<file path="config.mk">
export PLATFORM = asap7
export DESIGN_NAME = rv32i_control_fsm
export DESIGN_NICKNAME = d
export VERILOG_FILES = /design/src/rtl/rv_ctrl_pkg.sv /design/src/rtl/bus_wait_counter.sv /design/src/rtl/rv32i_control_fsm.sv
export SDC_FILE = /design/constraint.sdc
export NUM_CORES = 1
export LEC_CHECK = 0
export ABC_CLOCK_PERIOD_IN_PS = 1035
export BUFFER_PORTS_ARGS = -buffer_cell BUFx4_ASAP7_75t_R
export CORE_MARGIN = 1.5
export CORE_UTILIZATION = 50
export CORNER = WC
export DETAILED_ROUTE_END_ITERATION = 10
export GPL_TIMING_DRIVEN = 0
export PLACE_DENSITY_LB_ADDON = 0.12
export SLEW_MARGIN = 20
export SYNTH_ARGS = -nofsm -noshare
export SYNTH_HDL_FRONTEND = slang
export SYNTH_HIERARCHICAL = 1
export SYNTH_MINIMUM_KEEP_SIZE = 0
export SYNTH_SLANG_ARGS = --single-unit
</file>
<file path="constraint.sdc">
# times in ps, capacitances in fF
create_clock -name clk -period 1035 [get_ports clk]
set_input_delay 310.5 -clock clk [delete_from_list [all_inputs] [get_ports clk]]
set_output_delay 310.5 -clock clk [all_outputs]
set_load 5 [all_outputs]
</file>
<file path="src/rtl/rv_ctrl_pkg.sv">
// Shared types and encodings for the RV32I multi-cycle control sequencer.
package rv_ctrl_pkg;

   typedef enum logic [2:0] {
      ST_FETCH,
      ST_DECODE,
      ST_EXEC,
      ST_MEM,
      ST_WB,
      ST_HALT
   } state_t;

   localparam logic [2:0] CAUSE_NONE     = 3'd0;
   localparam logic [2:0] CAUSE_ECALL    = 3'd1;
   localparam logic [2:0] CAUSE_EBREAK   = 3'd2;
   localparam logic [2:0] CAUSE_ILLEGAL  = 3'd3;
   localparam logic [2:0] CAUSE_MISALIGN = 3'd4;
   localparam logic [2:0] CAUSE_TIMEOUT  = 3'd5;

   localparam logic [1:0] WB_ALU  = 2'b00;
   localparam logic [1:0] WB_LOAD = 2'b01;
   localparam logic [1:0] WB_PC4  = 2'b10;

   // Writeback source: link address for jumps, memory data for loads, ALU result otherwise.
   function automatic logic [1:0] wb_source(input logic is_jump, input logic is_load);
      if (is_jump)
         return WB_PC4;
      else if (is_load)
         return WB_LOAD;
      else
         return WB_ALU;
   endfunction

endpackage

</file>
<file path="src/rtl/bus_wait_counter.sv">
// Counts cycles a bus request has waited and flags the cycle on which the
// wait budget runs out. Shared between instruction fetch and data access.
module bus_wait_counter #(
   parameter int MEM_TIMEOUT = 16
) (
   input  logic clk,
   input  logic rst_n,
   input  logic clear,
   input  logic wait_en,
   output logic expired
);

   localparam int CW = $clog2(MEM_TIMEOUT + 1);

   logic [CW-1:0] count;

   // Waiting-cycle counter; cleared while no request is outstanding.
   always_ff @(posedge clk) begin
      if (!rst_n || clear)
         count <= '0;
      else if (wait_en && !expired)
         count <= count + CW'(1);
   end

   // Expiry fires on the MEM_TIMEOUT-th waiting cycle; a ready in that cycle
   // suppresses wait_en, so ready takes precedence.
   always_comb begin
      expired = wait_en && (count == CW'(MEM_TIMEOUT - 1));
   end

endmodule

</file>
<file path="src/rtl/rv32i_control_fsm.sv">
// Multi-cycle sequencer for the RV32I core: owns the PC, steps each
// instruction through FETCH/DECODE/EXEC/MEM/WB and traps into HALT.
module rv32i_control_fsm
   import rv_ctrl_pkg::*;
#(
   parameter logic [31:0] RESET_PC    = 32'h0000_0000,
   parameter int          MEM_TIMEOUT = 16
) (
   input  logic        clk,
   input  logic        rst_n,
   output logic        imem_valid,
   input  logic        imem_ready,
   output logic        ir_en,
   input  logic        dec_alu,
   input  logic        dec_load,
   input  logic        dec_store,
   input  logic        dec_branch,
   input  logic        dec_jump,
   input  logic        dec_fence,
   input  logic        dec_ecall,
   input  logic        dec_ebreak,
   input  logic        br_taken,
   input  logic [31:0] target,
   output logic        dmem_valid,
   output logic        dmem_we,
   input  logic        dmem_ready,
   output logic        rf_we,
   output logic [1:0]  wb_sel,
   output logic [31:0] pc,
   input  logic        resume,
   output logic        halted,
   output logic [2:0]  trap_cause,
   output logic [31:0] instret
);

   state_t      state_q, state_d;
   logic [31:0] pc_q, pc_d;
   logic [31:0] instret_q, instret_d;
   logic [2:0]  cause_q, cause_d;
   logic        taken_q, taken_d;

   logic        wait_en;
   logic        wait_clear;
   logic        expired;
   logic        is_taken;
   logic        any_class;

   bus_wait_counter #(
      .MEM_TIMEOUT (MEM_TIMEOUT)
   ) u_wait (
      .clk     (clk),
      .rst_n   (rst_n),
      .clear   (wait_clear),
      .wait_en (wait_en),
      .expired (expired)
   );

   // Control registers; reset restarts fetch at RESET_PC and abandons any request.
   always_ff @(posedge clk) begin
      if (!rst_n) begin
         state_q   <= ST_FETCH;
         pc_q      <= RESET_PC;
         instret_q <= '0;
         cause_q   <= CAUSE_NONE;
         taken_q   <= 1'b0;
      end else begin
         state_q   <= state_d;
         pc_q      <= pc_d;
         instret_q <= instret_d;
         cause_q   <= cause_d;
         taken_q   <= taken_d;
      end
   end

   // Next-state logic and Moore strobes decoded from the registered state.
   always_comb begin
      state_d    = state_q;
      pc_d       = pc_q;
      instret_d  = instret_q;
      cause_d    = cause_q;
      taken_d    = taken_q;
      imem_valid = 1'b0;
      ir_en      = 1'b0;
      dmem_valid = 1'b0;
      dmem_we    = 1'b0;
      rf_we      = 1'b0;
      wb_sel     = WB_ALU;
      halted     = 1'b0;
      wait_en    = 1'b0;
      // The counter only runs while a bus request is outstanding, so holding
      // it clear elsewhere means it starts from zero on every FETCH/MEM entry.
      wait_clear = !((state_q == ST_FETCH) || (state_q == ST_MEM));
      is_taken   = dec_jump || (dec_branch && br_taken);
      any_class  = dec_alu || dec_load || dec_store || dec_branch ||
                   dec_jump || dec_fence || dec_ecall || dec_ebreak;

      case (state_q)
         ST_FETCH: begin
            imem_valid = 1'b1;
            ir_en      = imem_ready;
            wait_en    = !imem_ready;
            if (imem_ready) begin
               state_d = ST_DECODE;
            end else if (expired) begin
               state_d = ST_HALT;
               cause_d = CAUSE_TIMEOUT;
            end
         end
         ST_DECODE: begin
            if (dec_ecall) begin
               state_d = ST_HALT;
               cause_d = CAUSE_ECALL;
            end else if (dec_ebreak) begin
               state_d = ST_HALT;
               cause_d = CAUSE_EBREAK;
            end else if (!any_class) begin
               state_d = ST_HALT;
               cause_d = CAUSE_ILLEGAL;
            end else begin
               state_d = ST_EXEC;
            end
         end
         ST_EXEC: begin
            // br_taken is only valid here, so the decision is captured for WB.
            taken_d = is_taken;
            if (is_taken && (target[1:0] != 2'b00)) begin
               state_d = ST_HALT;
               cause_d = CAUSE_MISALIGN;
            end else if (dec_load || dec_store) begin
               state_d = ST_MEM;
            end else begin
               state_d = ST_WB;
            end
         end
         ST_MEM: begin
            dmem_valid = 1'b1;
            dmem_we    = dec_store;
            wait_en    = !dmem_ready;
            if (dmem_ready) begin
               state_d = ST_WB;
            end else if (expired) begin
               state_d = ST_HALT;
               cause_d = CAUSE_TIMEOUT;
            end
         end
         ST_WB: begin
            rf_we     = dec_alu || dec_load || dec_jump;
            wb_sel    = wb_source(dec_jump, dec_load);
            pc_d      = taken_q ? target : (pc_q + 32'd4);
            instret_d = instret_q + 32'd1;
            state_d   = ST_FETCH;
         end
         ST_HALT: begin
            halted = 1'b1;
            if (resume) begin
               pc_d    = pc_q + 32'd4;
               cause_d = CAUSE_NONE;
               state_d = ST_FETCH;
            end
         end
         default: begin
            state_d = ST_FETCH;
         end
      endcase
   end

   // Architectural state exported directly from the registers.
   always_comb begin
      pc         = pc_q;
      instret    = instret_q;
      trap_cause = cause_q;
   end

endmodule

</file>
== Yosys cells after proc, flatten, opt, wreduce, memory -nomap -nowiden ==
Cells that the tools add are included.

* Register bits after elaboration: 76
* Output and inout bits: 75
* Logic and storage cells: 78

* $add $sub $neg: 3
* Eq/ne operators: 11
* Mux-type cells: 31
* Reduce and logical (&&, ||, !) cells: 27

{| class="wikitable"
|+ Operators by type and width
! kind !! count
|-
| 32-bit 2-to-1 mux || 2
|-
| 32-bit case mux with 2 select lines || 1
|-
| 3-bit 2-to-1 mux || 16
|-
| 32-bit by 1-bit adder with 32-bit output (second input constant) || 1
|-
| 32-bit by 3-bit adder with 32-bit output (second input constant) || 1
|-
| 3-bit case mux with 5 select lines || 2
|-
| 1-bit logical OR || 12
|-
| 2-bit != test (second input constant) || 4
|-
| 1-bit 2-to-1 mux || 7
|-
| 3-bit by 2-bit == test with 1-bit output (second input constant) || 2
|-
| 3-bit == test (second input constant) || 2
|-
| 6-bit AND reduction || 1
|-
| 5-bit by 1-bit adder with 5-bit output (second input constant) || 1
|-
| 5-bit by 4-bit == test with 1-bit output (second input constant) || 1
|-
| 1-bit zero test || 5
|-
| 5-bit nonzero test || 1
|-
| 1-bit logical AND || 4
|-
| 2-bit 2-to-1 mux || 2
|-
| 4-bit != test (second input constant) || 1
|-
| 2-bit nonzero test || 2
|-
| 3-bit by 1-bit == test with 1-bit output (second input constant) || 1
|-
| 3-bit zero test || 1
|-
| 1-bit case mux with 2 select lines || 1
|-
| 2-bit AND reduction || 1
|}

== Logic depth before layout (Yosys ltp) ==
Gate-level depths: netlist of the first run.

* Depth after elaboration: 11
* Depth in mapped cells: 14

== Cells and area by module ==
Netlist of the first run, hierarchy kept.

{| class="wikitable"
|+ Modules (own cells, without submodules)
! module !! instances !! cells an instance !! area an instance (um^2)
|-
| rv32i_control_fsm || 1 || 591 || 67.957
|-
| bus_wait_counter || 1 || 32 || 3.616
|}

== Least setup slack after synthesis of the first run ==
OpenSTA, ideal clock, no wires.

* Path type: in2out
* Start point: in dec_alu
* End point: out rf_we
* Arrival time: 399.0 ps
* Setup slack: 325.5 ps
* Stages on the path: 2
* Buffers on the path: 0
* Cells stage by stage: OR3x1 AND3x1

* Word-level cells in the longest chain between the ends: 3

{| class="wikitable"
|+ Ends and longest elaborated chain
! element !! line !! RTL
|-
| from (decl) || rv32i_control_fsm.sv:14 || <nowiki>input logic dec_alu,</nowiki>
|-
| 1-bit logical OR (2 in a row) || rv32i_control_fsm.sv:147 || <nowiki>rf_we = dec_alu || dec_load || dec_jump;</nowiki>
|-
| 1-bit 2-to-1 mux || rv32i_control_fsm.sv:97 || <nowiki>case (state_q)</nowiki>
|-
| to (decl) || rv32i_control_fsm.sv:27 || <nowiki>output logic rf_we,</nowiki>
|}

Every way passes these cells.

== Worst setup path after layout of the first run ==
* Start point: in dec_jump
* End point: out rf_we

* Word-level cells in the longest chain between the ends: 2

{| class="wikitable"
|+ Ends and longest elaborated chain
! element !! line !! RTL
|-
| from (decl) || rv32i_control_fsm.sv:18 || <nowiki>input logic dec_jump,</nowiki>
|-
| 1-bit logical OR || rv32i_control_fsm.sv:147 ||
|-
| 1-bit 2-to-1 mux || rv32i_control_fsm.sv:97 ||
|}

Every way passes these cells.

==> results of run 1 <==
[path summary, 6_finish.rpt]
check,end,slack [ps],cells past startpoint
max reg2reg,state_q[1]$_SDFFE_PN0P_,360,14
max,rf_we,256,4
min reg2reg,instret[14]$_SDFFE_PN0P_,105,2
min,instret[14]$_SDFFE_PN0P_,105,2
[cell usage after synthesis, drive strengths merged (22+ instances only)]
| cell type | n |
|---|---|
| AND2 | 27 |
| OR4 | 29 |
| INV | 91 |
| OA21 | 29 |
| DFFHQN | 76 |
| AO21 | 39 |
| BUF | 65 |
| OR2 | 22 |
| NAND2 | 29 |
| OR3 | 46 |
| AND3 | 40 |
| OA211 | 27 |
[flip-flops by register name, indices dropped and copies added, names as in the netlist]
name          count
u_wait/count      5
pc               32
trap_cause        3
state_q           3
instret          32
taken_q           1
[critical path, stage by stage]
cell and delay [ps]:
BUFx4 39, OR3x1 45, AND3x1 26, BUFx4 47
[metrics by stage]
stage | utilization, % | instance area [um^2] | cells
CTS | 63.6 | 88.1 | 845
global route | 63.6 | 88.1 | 845
finish | 63.6 | 88.1 | 845
global placement | 62.3 | 86.3 | 829
floorplan | - | 71.6 | 623
detailed placement | 62.3 | 86.3 | 829
[metal layers]
layer	vias up	track usage, %	share of wire (%)
M1	2413	-	-
M2	3337	20.9	37
M3	461	19.0	48
M4	90	3.50	11
M5	0	3.01	3.9
M6	0	0	0
M7	-	0	0
[cell families after synthesis]
logic type                Yosys count  share of synthesized area (%)
xor gates and xnor gates           10                           2.24
and+or+nand+nor                   236                           30.9
buffers and inverters             156                           12.6
AOI/OAI and AO/OA                 145                           23.3
DFF                                76                           31.0
[placed cells by master (no fill, tap or decap), types with 4 or more instances in the layout]
master,n
BUFx4,129
INVx1,91
DFFHQNx1,76
BUFx2,60
OR3x1,46
AND3x1,40
AO21x1,39
NAND2x1,29
OA21x2,29
OR4x1,28
AND2x2,27
OA211x2,27
OR2x2,22
OAI21x1,20
OR5x1,13
NOR2x1,11
XNOR2x2,10
AND4x1,8
AO32x1,7
AOI21x1,5
AOI221x1,5
AND5x1,5
BUFx6f,4
OA31x2,4
[cell type report]
type	count	area, um^2	share of cell area, %
Tap cell	86	2.51	2.85
Buffer	65	5.06	5.74
Clock inverter	4	0.365	0.414
Clock buffer	12	1.40	1.59
Multi-Input combinational cell	391	40.4	45.8
Inverter	91	3.98	4.52
Sequential cell	76	22.2	25.2
Timing Repair Buffer	120	12.2	13.9
[power by group]
group          switching [mW]  internal, mW
registers             0.00100        0.0702
logic                  0.0144        0.0127
clock network          0.0260        0.0210
==> flow_results.xml, run 1 <==
<?xml version="1.0" encoding="UTF-8"?>
<metrics>
  <group name="detailed_routing">
    <metric name="m2_length" unit="um">670</metric>
    <metric name="m3RoutedLength" unit="um">853</metric>
    <metric name="ant_nets" unit="">0</metric>
    <metric name="m4_wirelength" unit="um">195</metric>
    <metric name="dr_vias" unit="">6301</metric>
    <metric name="count_of_tritonroute_iterations_in_the_first_routing_pass" unit="">3</metric>
    <metric name="drc" unit="">0</metric>
    <metric name="postRouteWirelength" unit="um">1790</metric>
    <metric name="detail_route.wl_per_cell" unit="um">2.12</metric>
    <metric name="drt-initial-drc-count" unit="">186</metric>
    <metric name="viasPerCell" unit="">7.46</metric>
  </group>
  <group name="cts">
    <metric name="post_cts.resized_instances" unit="">0</metric>
    <metric name="cts.hold.buffers_added" unit="">0</metric>
    <metric name="insertion_delay" unit="ps">95</metric>
    <metric name="tritoncts_clock_tree" unit="">built</metric>
    <metric name="cts_sinks" unit="">76</metric>
    <metric name="cts_max_level" unit="">3</metric>
    <metric name="clock_tree.root_cell" unit="">BUFx4</metric>
    <metric name="setup_repair_bufs_after_cts" unit="">0</metric>
    <metric name="clockBufferDepth" unit="">2</metric>
    <metric name="cts-buffers-inserted" unit="">9</metric>
    <metric name="clock_pin_slew_worst_setup_and_hold_paths" unit="ps">40</metric>
  </group>
  <group name="global_route">
    <metric name="globalRouteTotalUtil" unit="%">9.53</metric>
    <metric name="grt_remaining_overflow" unit="">0</metric>
    <metric name="first_pass_grt_wire_length" unit="um">2820</metric>
    <metric name="grt_max_degree" unit="">14</metric>
    <metric name="number_of_global_route_vias_before_repair" unit="">5772</metric>
  </group>
  <group name="synth">
    <metric name="yosys.cell_types.count" unit="">34</metric>
    <metric name="synth_top_cells_by_area" unit="">DFFHQNx1, BUFx2, OR3x1</metric>
    <metric name="synth_flop_cell" unit="">DFFHQNx1</metric>
    <metric name="yosysTopAreaCell" unit="">DFFHQNx1</metric>
    <metric name="synth_seq_area_share" unit="%">31.0</metric>
    <metric name="postSynthCellCount" unit="">623</metric>
    <metric name="ys_async_sr_fraction" unit="%">0</metric>
    <metric name="synthDominantCellAreaShare" unit="%">31.0</metric>
    <metric name="ys.warnings.count" unit="">33</metric>
    <metric name="synth_nets" unit="">669</metric>
    <metric name="ys_ff_latch" unit="">76</metric>
    <metric name="synth_area" unit="um^2">71.6</metric>
    <metric name="syn_avg_cell_area" unit="um^2">0.115</metric>
  </group>
  <group name="timing">
    <metric name="layout_worst_path_cycle_share" unit="%">75.3</metric>
    <metric name="post-route-min-period" unit="ps">779</metric>
    <metric name="achievable-frequency" unit="GHz">1.28</metric>
    <metric name="setup_tns" unit="ps">0</metric>
    <metric name="slew_violations" unit="">0</metric>
    <metric name="worst_slew_pin_slew" unit="ps">125</metric>
    <metric name="setup_viol_count_final" unit="">0</metric>
    <metric name="setup_slack" unit="ps">256</metric>
    <metric name="hold_violations" unit="">0</metric>
    <metric name="fin_worst_skew" unit="ps">7.89</metric>
    <metric name="max-slew-margin-rel" unit="%">60.9</metric>
    <metric name="rsz0062_at_grt" unit="">false</metric>
    <metric name="whs" unit="ps">105</metric>
  </group>
  <group name="pwr">
    <metric name="peakVddDrop" unit="uV">818</metric>
    <metric name="power-per-cell-area" unit="nW/um^2">1660</metric>
    <metric name="design_power_total" unit="mW">0.147</metric>
    <metric name="power_leakage" unit="nW">1390</metric>
  </group>
  <group name="worst_setup_path">
    <metric name="startpoint" unit="">dec_jump</metric>
    <metric name="r2r_start" unit="">state_q[0]$_SDFFE_PN0P_</metric>
    <metric name="cp_max_fo" unit="">5</metric>
    <metric name="endpoint_arrival_time_on_the_critical_path" unit="ps">469</metric>
    <metric name="timing.critical_path.to_type" unit="">output pin</metric>
    <metric name="timing.setup.critical_path_class" unit="">input pin to output pin</metric>
    <metric name="critical_path.startpoint_type" unit="">input pin</metric>
    <metric name="timing.critical_path.required" unit="ps">725</metric>
  </group>
  <group name="placed_design">
    <metric name="place.port_buffers" unit="">120</metric>
    <metric name="dpl_worst_slack" unit="ps">256</metric>
    <metric name="place_congestion" unit="">0.519</metric>
    <metric name="detailed_place_hpwl" unit="um">1400</metric>
  </group>
  <group name="run">
    <metric name="cap_violations" unit="">0</metric>
  </group>
  <group name="layout">
    <metric name="final_net_count" unit="">800</metric>
    <metric name="num-fill-cells" unit="">780</metric>
    <metric name="insertedDiodeCount" unit="">0</metric>
    <metric name="syn_to_final_growth" unit="%">23.1</metric>
    <metric name="fraction_of_final_layout_cells_with_drive_strength_greater_than_1" unit="%">43.0</metric>
  </group>
  <group name="floorplanning">
    <metric name="initial_utilization" unit="%">51.7</metric>
    <metric name="die_height" unit="um">15.0</metric>
    <metric name="ios" unit="">121</metric>
    <metric name="std_cell_rows" unit="">43</metric>
    <metric name="die_w" unit="um">15.0</metric>
    <metric name="die_area" unit="um^2">224</metric>
    <metric name="core-area" unit="um^2">139</metric>
  </group>
  <group name="worst_hold_path">
    <metric name="min-delay-path-class" unit="">flop to flop</metric>
    <metric name="hold_start" unit="">instret[14]$_SDFFE_PN0P_</metric>
  </group>
  <group name="run_status">
    <metric name="status" unit="">finished clean</metric>
  </group>
</metrics>
No activity file was read; power rests on OpenSTA's default activity.
==> inputs of run 2 (changes only) <==
ABC_AREA = 1   (was default)
ABC_CLOCK_PERIOD_IN_PS = 720   (was 1035)
clock period = 720 ps   (was 1035 ps; I/O delays follow)
==> flow_results.xml, run 2 <==
<?xml version="1.0" encoding="UTF-8"?>
<metrics>
  <group name="worst_setup_path">
    <metric name="startpoint" unit="">state_q[2]$_SDFFE_PN0P_</metric>
    <metric name="timing.critical_path.required" unit="ps">504</metric>
    <metric name="critical_path.startpoint_type" unit="">flop</metric>
    <metric name="r2r_start" unit="">state_q[1]$_SDFFE_PN0P_</metric>
    <metric name="timing.critical_path.to_type" unit="">output pin</metric>
    <metric name="reg2reg_setup_slack" unit="ps">167</metric>
    <metric name="timing.reg2reg.worst_path_depth" unit="">13</metric>
    <metric name="endpoint_arrival_time_on_the_critical_path" unit="ps">439</metric>
    <metric name="r2r-end" unit="">trap_cause[0]$_SDFFE_PN0P_</metric>
    <metric name="timing.setup.critical_path_class" unit="">flop to output pin</metric>
    <metric name="cp_max_fo" unit="">19</metric>
    <metric name="crit_path_end" unit="">wb_sel[0]</metric>
  </group>
  <group name="synth">
    <metric name="synth_nets" unit="">824</metric>
    <metric name="synthDominantCellAreaShare" unit="%">25.2</metric>
    <metric name="yosys.cell_types.count" unit="">36</metric>
    <metric name="most_used_standard_cell_by_instance_count_after_synthesis" unit="">NAND2x1</metric>
    <metric name="synth_area" unit="um^2">87.9</metric>
    <metric name="ys_async_sr_fraction" unit="%">0</metric>
    <metric name="ys.warnings.count" unit="">33</metric>
    <metric name="synth_flop_cell" unit="">DFFHQNx1</metric>
    <metric name="yosysTopAreaCell" unit="">DFFHQNx1</metric>
    <metric name="syn_avg_cell_area" unit="um^2">0.113</metric>
    <metric name="synth_top_cells_by_area" unit="">DFFHQNx1, NAND2x1, NOR2x1</metric>
    <metric name="synth_seq_area_share" unit="%">25.2</metric>
    <metric name="postSynthCellCount" unit="">778</metric>
    <metric name="ys_ff_latch" unit="">76</metric>
    <metric name="synth.top_cells.by_count" unit="">NAND2x1, NOR2x1, INVx1, DFFHQNx1, AOI21x1</metric>
  </group>
  <group name="pwr">
    <metric name="peakVddDrop" unit="uV">1120</metric>
    <metric name="net_switching_power_figure" unit="mW">0.0679</metric>
    <metric name="swShare" unit="%">29.7</metric>
    <metric name="power-per-cell-area" unit="nW/um^2">2180</metric>
    <metric name="combinationalPowerShare" unit="%">22.1</metric>
    <metric name="power_leakage" unit="nW">1520</metric>
    <metric name="register_share_of_total_power" unit="%">45.0</metric>
    <metric name="power.share.clock" unit="%">32.8</metric>
    <metric name="internal-power" unit="mW">0.159</metric>
    <metric name="design_power_total" unit="mW">0.228</metric>
  </group>
  <group name="timing">
    <metric name="achievable-frequency" unit="GHz">1.53</metric>
    <metric name="setup_viol_count_final" unit="">0</metric>
    <metric name="hold_violations" unit="">0</metric>
    <metric name="rsz0062_at_grt" unit="">false</metric>
    <metric name="worst_slew_pin_slew" unit="ps">113</metric>
    <metric name="max-slew-margin-rel" unit="%">64.6</metric>
    <metric name="setup_tns" unit="ps">0</metric>
    <metric name="fin_worst_skew" unit="ps">6.98</metric>
    <metric name="setup_slack" unit="ps">64.9</metric>
    <metric name="layout_worst_path_cycle_share" unit="%">91.0</metric>
    <metric name="whs" unit="ps">89.0</metric>
    <metric name="post-route-min-period" unit="ps">655</metric>
    <metric name="slew_violations" unit="">0</metric>
  </group>
  <group name="worst_hold_path">
    <metric name="min-delay-path-class" unit="">flop to flop</metric>
  </group>
  <group name="floorplanning">
    <metric name="std_cell_rows" unit="">48</metric>
    <metric name="initial_utilization" unit="%">51.3</metric>
    <metric name="die_height" unit="um">16.3</metric>
    <metric name="die_area" unit="um^2">264</metric>
    <metric name="die_w" unit="um">16.3</metric>
    <metric name="core-area" unit="um^2">171</metric>
    <metric name="ios" unit="">121</metric>
  </group>
  <group name="cts">
    <metric name="insertion_delay" unit="ps">97</metric>
    <metric name="cts.hold.buffers_added" unit="">0</metric>
    <metric name="cts_max_level" unit="">3</metric>
    <metric name="cts_sinks" unit="">76</metric>
    <metric name="clock_tree.root_cell" unit="">BUFx4</metric>
    <metric name="tritoncts_clock_tree" unit="">built</metric>
    <metric name="clock_pin_slew_worst_setup_and_hold_paths" unit="ps">40</metric>
    <metric name="cts-buffers-inserted" unit="">9</metric>
    <metric name="clockBufferDepth" unit="">2</metric>
  </group>
  <group name="layout">
    <metric name="mostFrequentLayoutCell" unit="">BUFx4</metric>
    <metric name="num-fill-cells" unit="">975</metric>
    <metric name="insertedDiodeCount" unit="">0</metric>
    <metric name="final_design_area_no_fill" unit="um^2">105</metric>
    <metric name="final_net_count" unit="">955</metric>
    <metric name="syn_to_final_growth" unit="%">19.4</metric>
    <metric name="fraction_of_final_layout_cells_with_drive_strength_greater_than_1" unit="%">33.3</metric>
    <metric name="layout.cells.most_common_list" unit="">BUFx4, NAND2x1, NOR2x1</metric>
  </group>
  <group name="placed_design">
    <metric name="dpl_worst_slack" unit="ps">99.9</metric>
    <metric name="detailed_place.area" unit="um^2">103</metric>
    <metric name="place_congestion" unit="">0.606</metric>
    <metric name="place.port_buffers" unit="">120</metric>
    <metric name="detailed_place_hpwl" unit="um">1690</metric>
  </group>
  <group name="detailed_routing">
    <metric name="detail_route.wl_per_cell" unit="um">2.02</metric>
    <metric name="dr_vias" unit="">6778</metric>
    <metric name="ant_nets" unit="">0</metric>
    <metric name="drc" unit="">0</metric>
    <metric name="postRouteWirelength" unit="um">2040</metric>
    <metric name="drt-initial-drc-count" unit="">72</metric>
    <metric name="viasPerCell" unit="">6.71</metric>
    <metric name="count_of_tritonroute_iterations_in_the_first_routing_pass" unit="">3</metric>
  </group>
  <group name="global_route">
    <metric name="globalRouteTotalUtil" unit="%">9.44</metric>
    <metric name="first_pass_grt_wire_length" unit="um">3220</metric>
    <metric name="grt_remaining_overflow" unit="">0</metric>
    <metric name="number_of_global_route_vias_before_repair" unit="">6583</metric>
    <metric name="grt_max_degree" unit="">20</metric>
  </group>
  <group name="run_status">
    <metric name="status" unit="">finished clean</metric>
  </group>
  <group name="run">
    <metric name="cap_violations" unit="">0</metric>
  </group>
</metrics>
-- run 2: per-stage QoR --
stage / cells / util (%)
after floorplan: 778 / -
after global placement: 994 / 60.1
after detailed placement: 994 / 60.1
after CTS: 1010 / 61.2
after global routing: 1010 / 61.2
final: 1010 / 61.2
-- run 2: logic make-up after synthesis --
logic type,after synthesis,synth area share (%)
buf+inv,144,9.25
compound gates,198,25.1
simple gates,352,39.0
xor+xnor,8,1.46
flops,76,25.2
-- run 2: area by class of cell --
type                       instances  area, um^2  share of cell area (%)
inverter                         114        5.26                    5.01
clock inverter                     4       0.321                   0.306
buffer                            29        2.80                    2.67
timing repair buffer             121        12.3                    11.7
clock buffer                      12        1.68                    1.60
tap                               96        2.80                    2.67
sequential                        76        22.2                    21.1
multi-input combinational        558        57.6                    54.9
-- run 2: metal layers --
layer	GRT usage, %	vias up	wire, um
M6	0	0	0
M4	3.42	72	216
M7	0	-	0
M5	2.15	0	57
M1	-	2740	-
M2	22.2	3576	827
M3	18.1	390	935
-- run 2: worst max-delay path, stage by stage (launching register included) --
cell,delay [ps]
DFFHQNx1,86
BUFx6f,40
INVx4,16
NAND2x2,18
NOR2x2,33
BUFx6f,56
AND3x1,47
BUFx4,44
-- run 2: worst min-delay path by stage --
stage	startpoint	endpoint	slack (ps)	cells after the start
2_1_floorplan	u_wait/count[3]$_SDFFE_PP0P_	u_wait/count[3]$_SDFFE_PP0P_	86	1
3_3_place_gp	u_wait/count[3]$_SDFFE_PP0P_	u_wait/count[3]$_SDFFE_PP0P_	88	1
3_5_place_dp	u_wait/count[3]$_SDFFE_PP0P_	u_wait/count[3]$_SDFFE_PP0P_	89	1
4_1_cts	u_wait/count[3]$_SDFFE_PP0P_	u_wait/count[3]$_SDFFE_PP0P_	89	1
5_1_grt	u_wait/count[3]$_SDFFE_PP0P_	u_wait/count[3]$_SDFFE_PP0P_	92	1
6_report	u_wait/count[3]$_SDFFE_PP0P_	u_wait/count[3]$_SDFFE_PP0P_	89	1
-- run 2: power groups by stage --
stage,Clock (mW),Sequential [mW],Combinational [mW]
4_1_cts,0.0756,0.103,0.0507
2_1_floorplan,0,0.107,0.0370
3_3_place_gp,0,0.107,0.0502
5_1_grt,0.0792,0.103,0.0529
3_5_place_dp,0,0.107,0.0507
6_report,0.0750,0.103,0.0505
-- run 2: timing repair --
action | in CTS | in global routing
setup buffers | 1 | 0
gates resized for setup | 0 | 0
endpoints found under the setup margin | 2 | 0
==> inputs of run 3 (changes only) <==
CORE_ASPECT_RATIO = 0.75   (was default)
==> flow_results.xml, run 3 (synthesized netlist as in run 2, its figures left out) <==
<?xml version="1.0" encoding="UTF-8"?>
<metrics>
  <group name="run_status">
    <metric name="status" unit="">finished clean</metric>
  </group>
  <group name="timing">
    <metric name="whs" unit="ps">89.5</metric>
    <metric name="slew_violations" unit="">0</metric>
    <metric name="rsz0062_at_grt" unit="">false</metric>
    <metric name="setup_viol_count_final" unit="">0</metric>
    <metric name="post-route-min-period" unit="ps">656</metric>
    <metric name="layout_worst_path_cycle_share" unit="%">91.2</metric>
    <metric name="fin_worst_skew" unit="ps">6.91</metric>
    <metric name="setup_tns" unit="ps">0</metric>
    <metric name="worst_slew_pin_slew" unit="ps">111</metric>
    <metric name="hold_violations" unit="">0</metric>
    <metric name="achievable-frequency" unit="GHz">1.52</metric>
    <metric name="max-slew-margin-rel" unit="%">65.3</metric>
  </group>
  <group name="floorplanning">
    <metric name="die_w" unit="um">18.3</metric>
    <metric name="die_height" unit="um">14.5</metric>
    <metric name="initial_utilization" unit="%">50.7</metric>
    <metric name="die_area" unit="um^2">265</metric>
    <metric name="std_cell_rows" unit="">42</metric>
    <metric name="core-area" unit="um^2">173</metric>
    <metric name="ios" unit="">121</metric>
  </group>
  <group name="cts">
    <metric name="cts_max_level" unit="">3</metric>
    <metric name="insertion_delay" unit="ps">95</metric>
    <metric name="clock_tree.root_cell" unit="">BUFx4</metric>
    <metric name="cts_sinks" unit="">76</metric>
    <metric name="clockBufferDepth" unit="">2</metric>
    <metric name="setup_repair_bufs_after_cts" unit="">1</metric>
    <metric name="clock_pin_slew_worst_setup_and_hold_paths" unit="ps">37</metric>
    <metric name="cts-buffers-inserted" unit="">9</metric>
    <metric name="post_cts.resized_instances" unit="">0</metric>
    <metric name="tritoncts_clock_tree" unit="">built</metric>
    <metric name="cts.hold.buffers_added" unit="">0</metric>
  </group>
  <group name="pwr">
    <metric name="power-per-cell-area" unit="nW/um^2">2170</metric>
    <metric name="design_power_total" unit="mW">0.227</metric>
    <metric name="peakVddDrop" unit="uV">1130</metric>
    <metric name="power_leakage" unit="nW">1520</metric>
  </group>
  <group name="worst_setup_path">
    <metric name="critical_path.startpoint_type" unit="">flop</metric>
    <metric name="endpoint_arrival_time_on_the_critical_path" unit="ps">440</metric>
    <metric name="timing.critical_path.required" unit="ps">504</metric>
    <metric name="crit_path_cell_trace" unit="">BUFx6f -&gt; INVx4 -&gt; NAND2x2 -&gt; NOR2x2 -&gt; BUFx6f -&gt; AND2x2 -&gt; BUFx4</metric>
    <metric name="slowest_delay" unit="ps">85</metric>
    <metric name="worst_path_max_delay_cell" unit="">DFFHQNx1</metric>
    <metric name="path_common_cell" unit="">BUFx6f</metric>
    <metric name="timing.critical_path.to_type" unit="">output pin</metric>
    <metric name="timing.setup.critical_path_class" unit="">flop to output pin</metric>
    <metric name="cp_max_fo" unit="">19</metric>
  </group>
  <group name="run">
    <metric name="cap_violations" unit="">0</metric>
  </group>
  <group name="global_route">
    <metric name="first_pass_grt_wire_length" unit="um">3280</metric>
    <metric name="globalRouteTotalUtil" unit="%">9.52</metric>
    <metric name="grt_max_degree" unit="">20</metric>
    <metric name="grt_remaining_overflow" unit="">0</metric>
    <metric name="number_of_global_route_vias_before_repair" unit="">6494</metric>
  </group>
  <group name="detailed_routing">
    <metric name="count_of_tritonroute_iterations_in_the_first_routing_pass" unit="">2</metric>
    <metric name="ant_nets" unit="">0</metric>
    <metric name="viasPerCell" unit="">6.93</metric>
    <metric name="dr_vias" unit="">6919</metric>
    <metric name="detail_route.wl_per_cell" unit="um">2.06</metric>
    <metric name="m3RoutedLength" unit="um">891</metric>
    <metric name="m4_wirelength" unit="um">219</metric>
    <metric name="drt-initial-drc-count" unit="">124</metric>
    <metric name="postRouteWirelength" unit="um">2060</metric>
    <metric name="drc" unit="">0</metric>
    <metric name="m2_length" unit="um">890</metric>
  </group>
  <group name="layout">
    <metric name="layout.cells.most_common_list" unit="">BUFx4, NAND2x1, NOR2x1</metric>
    <metric name="fraction_of_final_layout_cells_with_drive_strength_greater_than_1" unit="%">33.3</metric>
    <metric name="final_net_count" unit="">955</metric>
    <metric name="syn_to_final_growth" unit="%">19.0</metric>
    <metric name="insertedDiodeCount" unit="">0</metric>
    <metric name="mostFrequentLayoutCell" unit="">BUFx4</metric>
  </group>
  <group name="placed_design">
    <metric name="detailed_place_hpwl" unit="um">1710</metric>
    <metric name="place_congestion" unit="">0.581</metric>
    <metric name="place.port_buffers" unit="">120</metric>
  </group>
  <group name="worst_hold_path">
    <metric name="min-delay-path-class" unit="">flop to flop</metric>
  </group>
</metrics>
==> run 3: layer usage <==
| layer | share of wire, % | vias to the layer above | global-route usage [%] |
|---|---|---|---|
| M3 | 43 | 430 | 17.4 |
| M7 | 0 | - | 0 |
| M2 | 43 | 3676 | 23.8 |
| M5 | 2.8 | 0 | 2.18 |
| M1 | - | 2740 | - |
| M6 | 0 | 0 | 0 |
| M4 | 11 | 73 | 3.03 |
==> run 3: worst max-delay path, delay by kind of cell, from the launching register on <==
kind / cells / cell delay, ps
and+or+nand+nor: 3 / 104
DFF: 1 / 85
buffers and inverters: 4 / 154
==> run 3: power by group <==
part | switching [mW] | internal (mW) | total, mW
logic | 0.0282 | 0.0213 | 0.0508
clock network | 0.0355 | 0.0380 | 0.0735
registers | 0.00193 | 0.101 | 0.103
==> run 3: final cells by class <==
type / count / area [um^2]
fill: 973 / 68.7
multi-input combinational: 558 / 57.6
sequential: 76 / 22.2
timing repair buffer: 121 / 12.3
inverter: 114 / 5.26
buffer: 29 / 2.80
tap: 84 / 2.45
clock buffer: 14 / 1.82
clock inverter: 2 / 0.146
==> run 3: final timing paths <==
kind	endpoint	slack, ps	from	cells past startpoint
max	rf_we	64	state_q[2]$_SDFFE_PN0P_	7
min reg2reg	u_wait/count[3]$_SDFFE_PP0P_	90	u_wait/count[3]$_SDFFE_PP0P_	1
min	u_wait/count[3]$_SDFFE_PP0P_	90	u_wait/count[3]$_SDFFE_PP0P_	1
max reg2reg	trap_cause[2]$_SDFFE_PN0P_	156	state_q[1]$_SDFFE_PN0P_	13
==> run 3: per-stage QoR <==
stage,instance area (um^2),instances,util [%],worst slack [ps]
global placement,103,982,59.2,102
global route,105,998,60.3,44.8
detailed placement,103,982,59.2,101
finish,105,998,60.3,63.7
floorplan,87.9,778,-,169
CTS,105,998,60.3,60.6
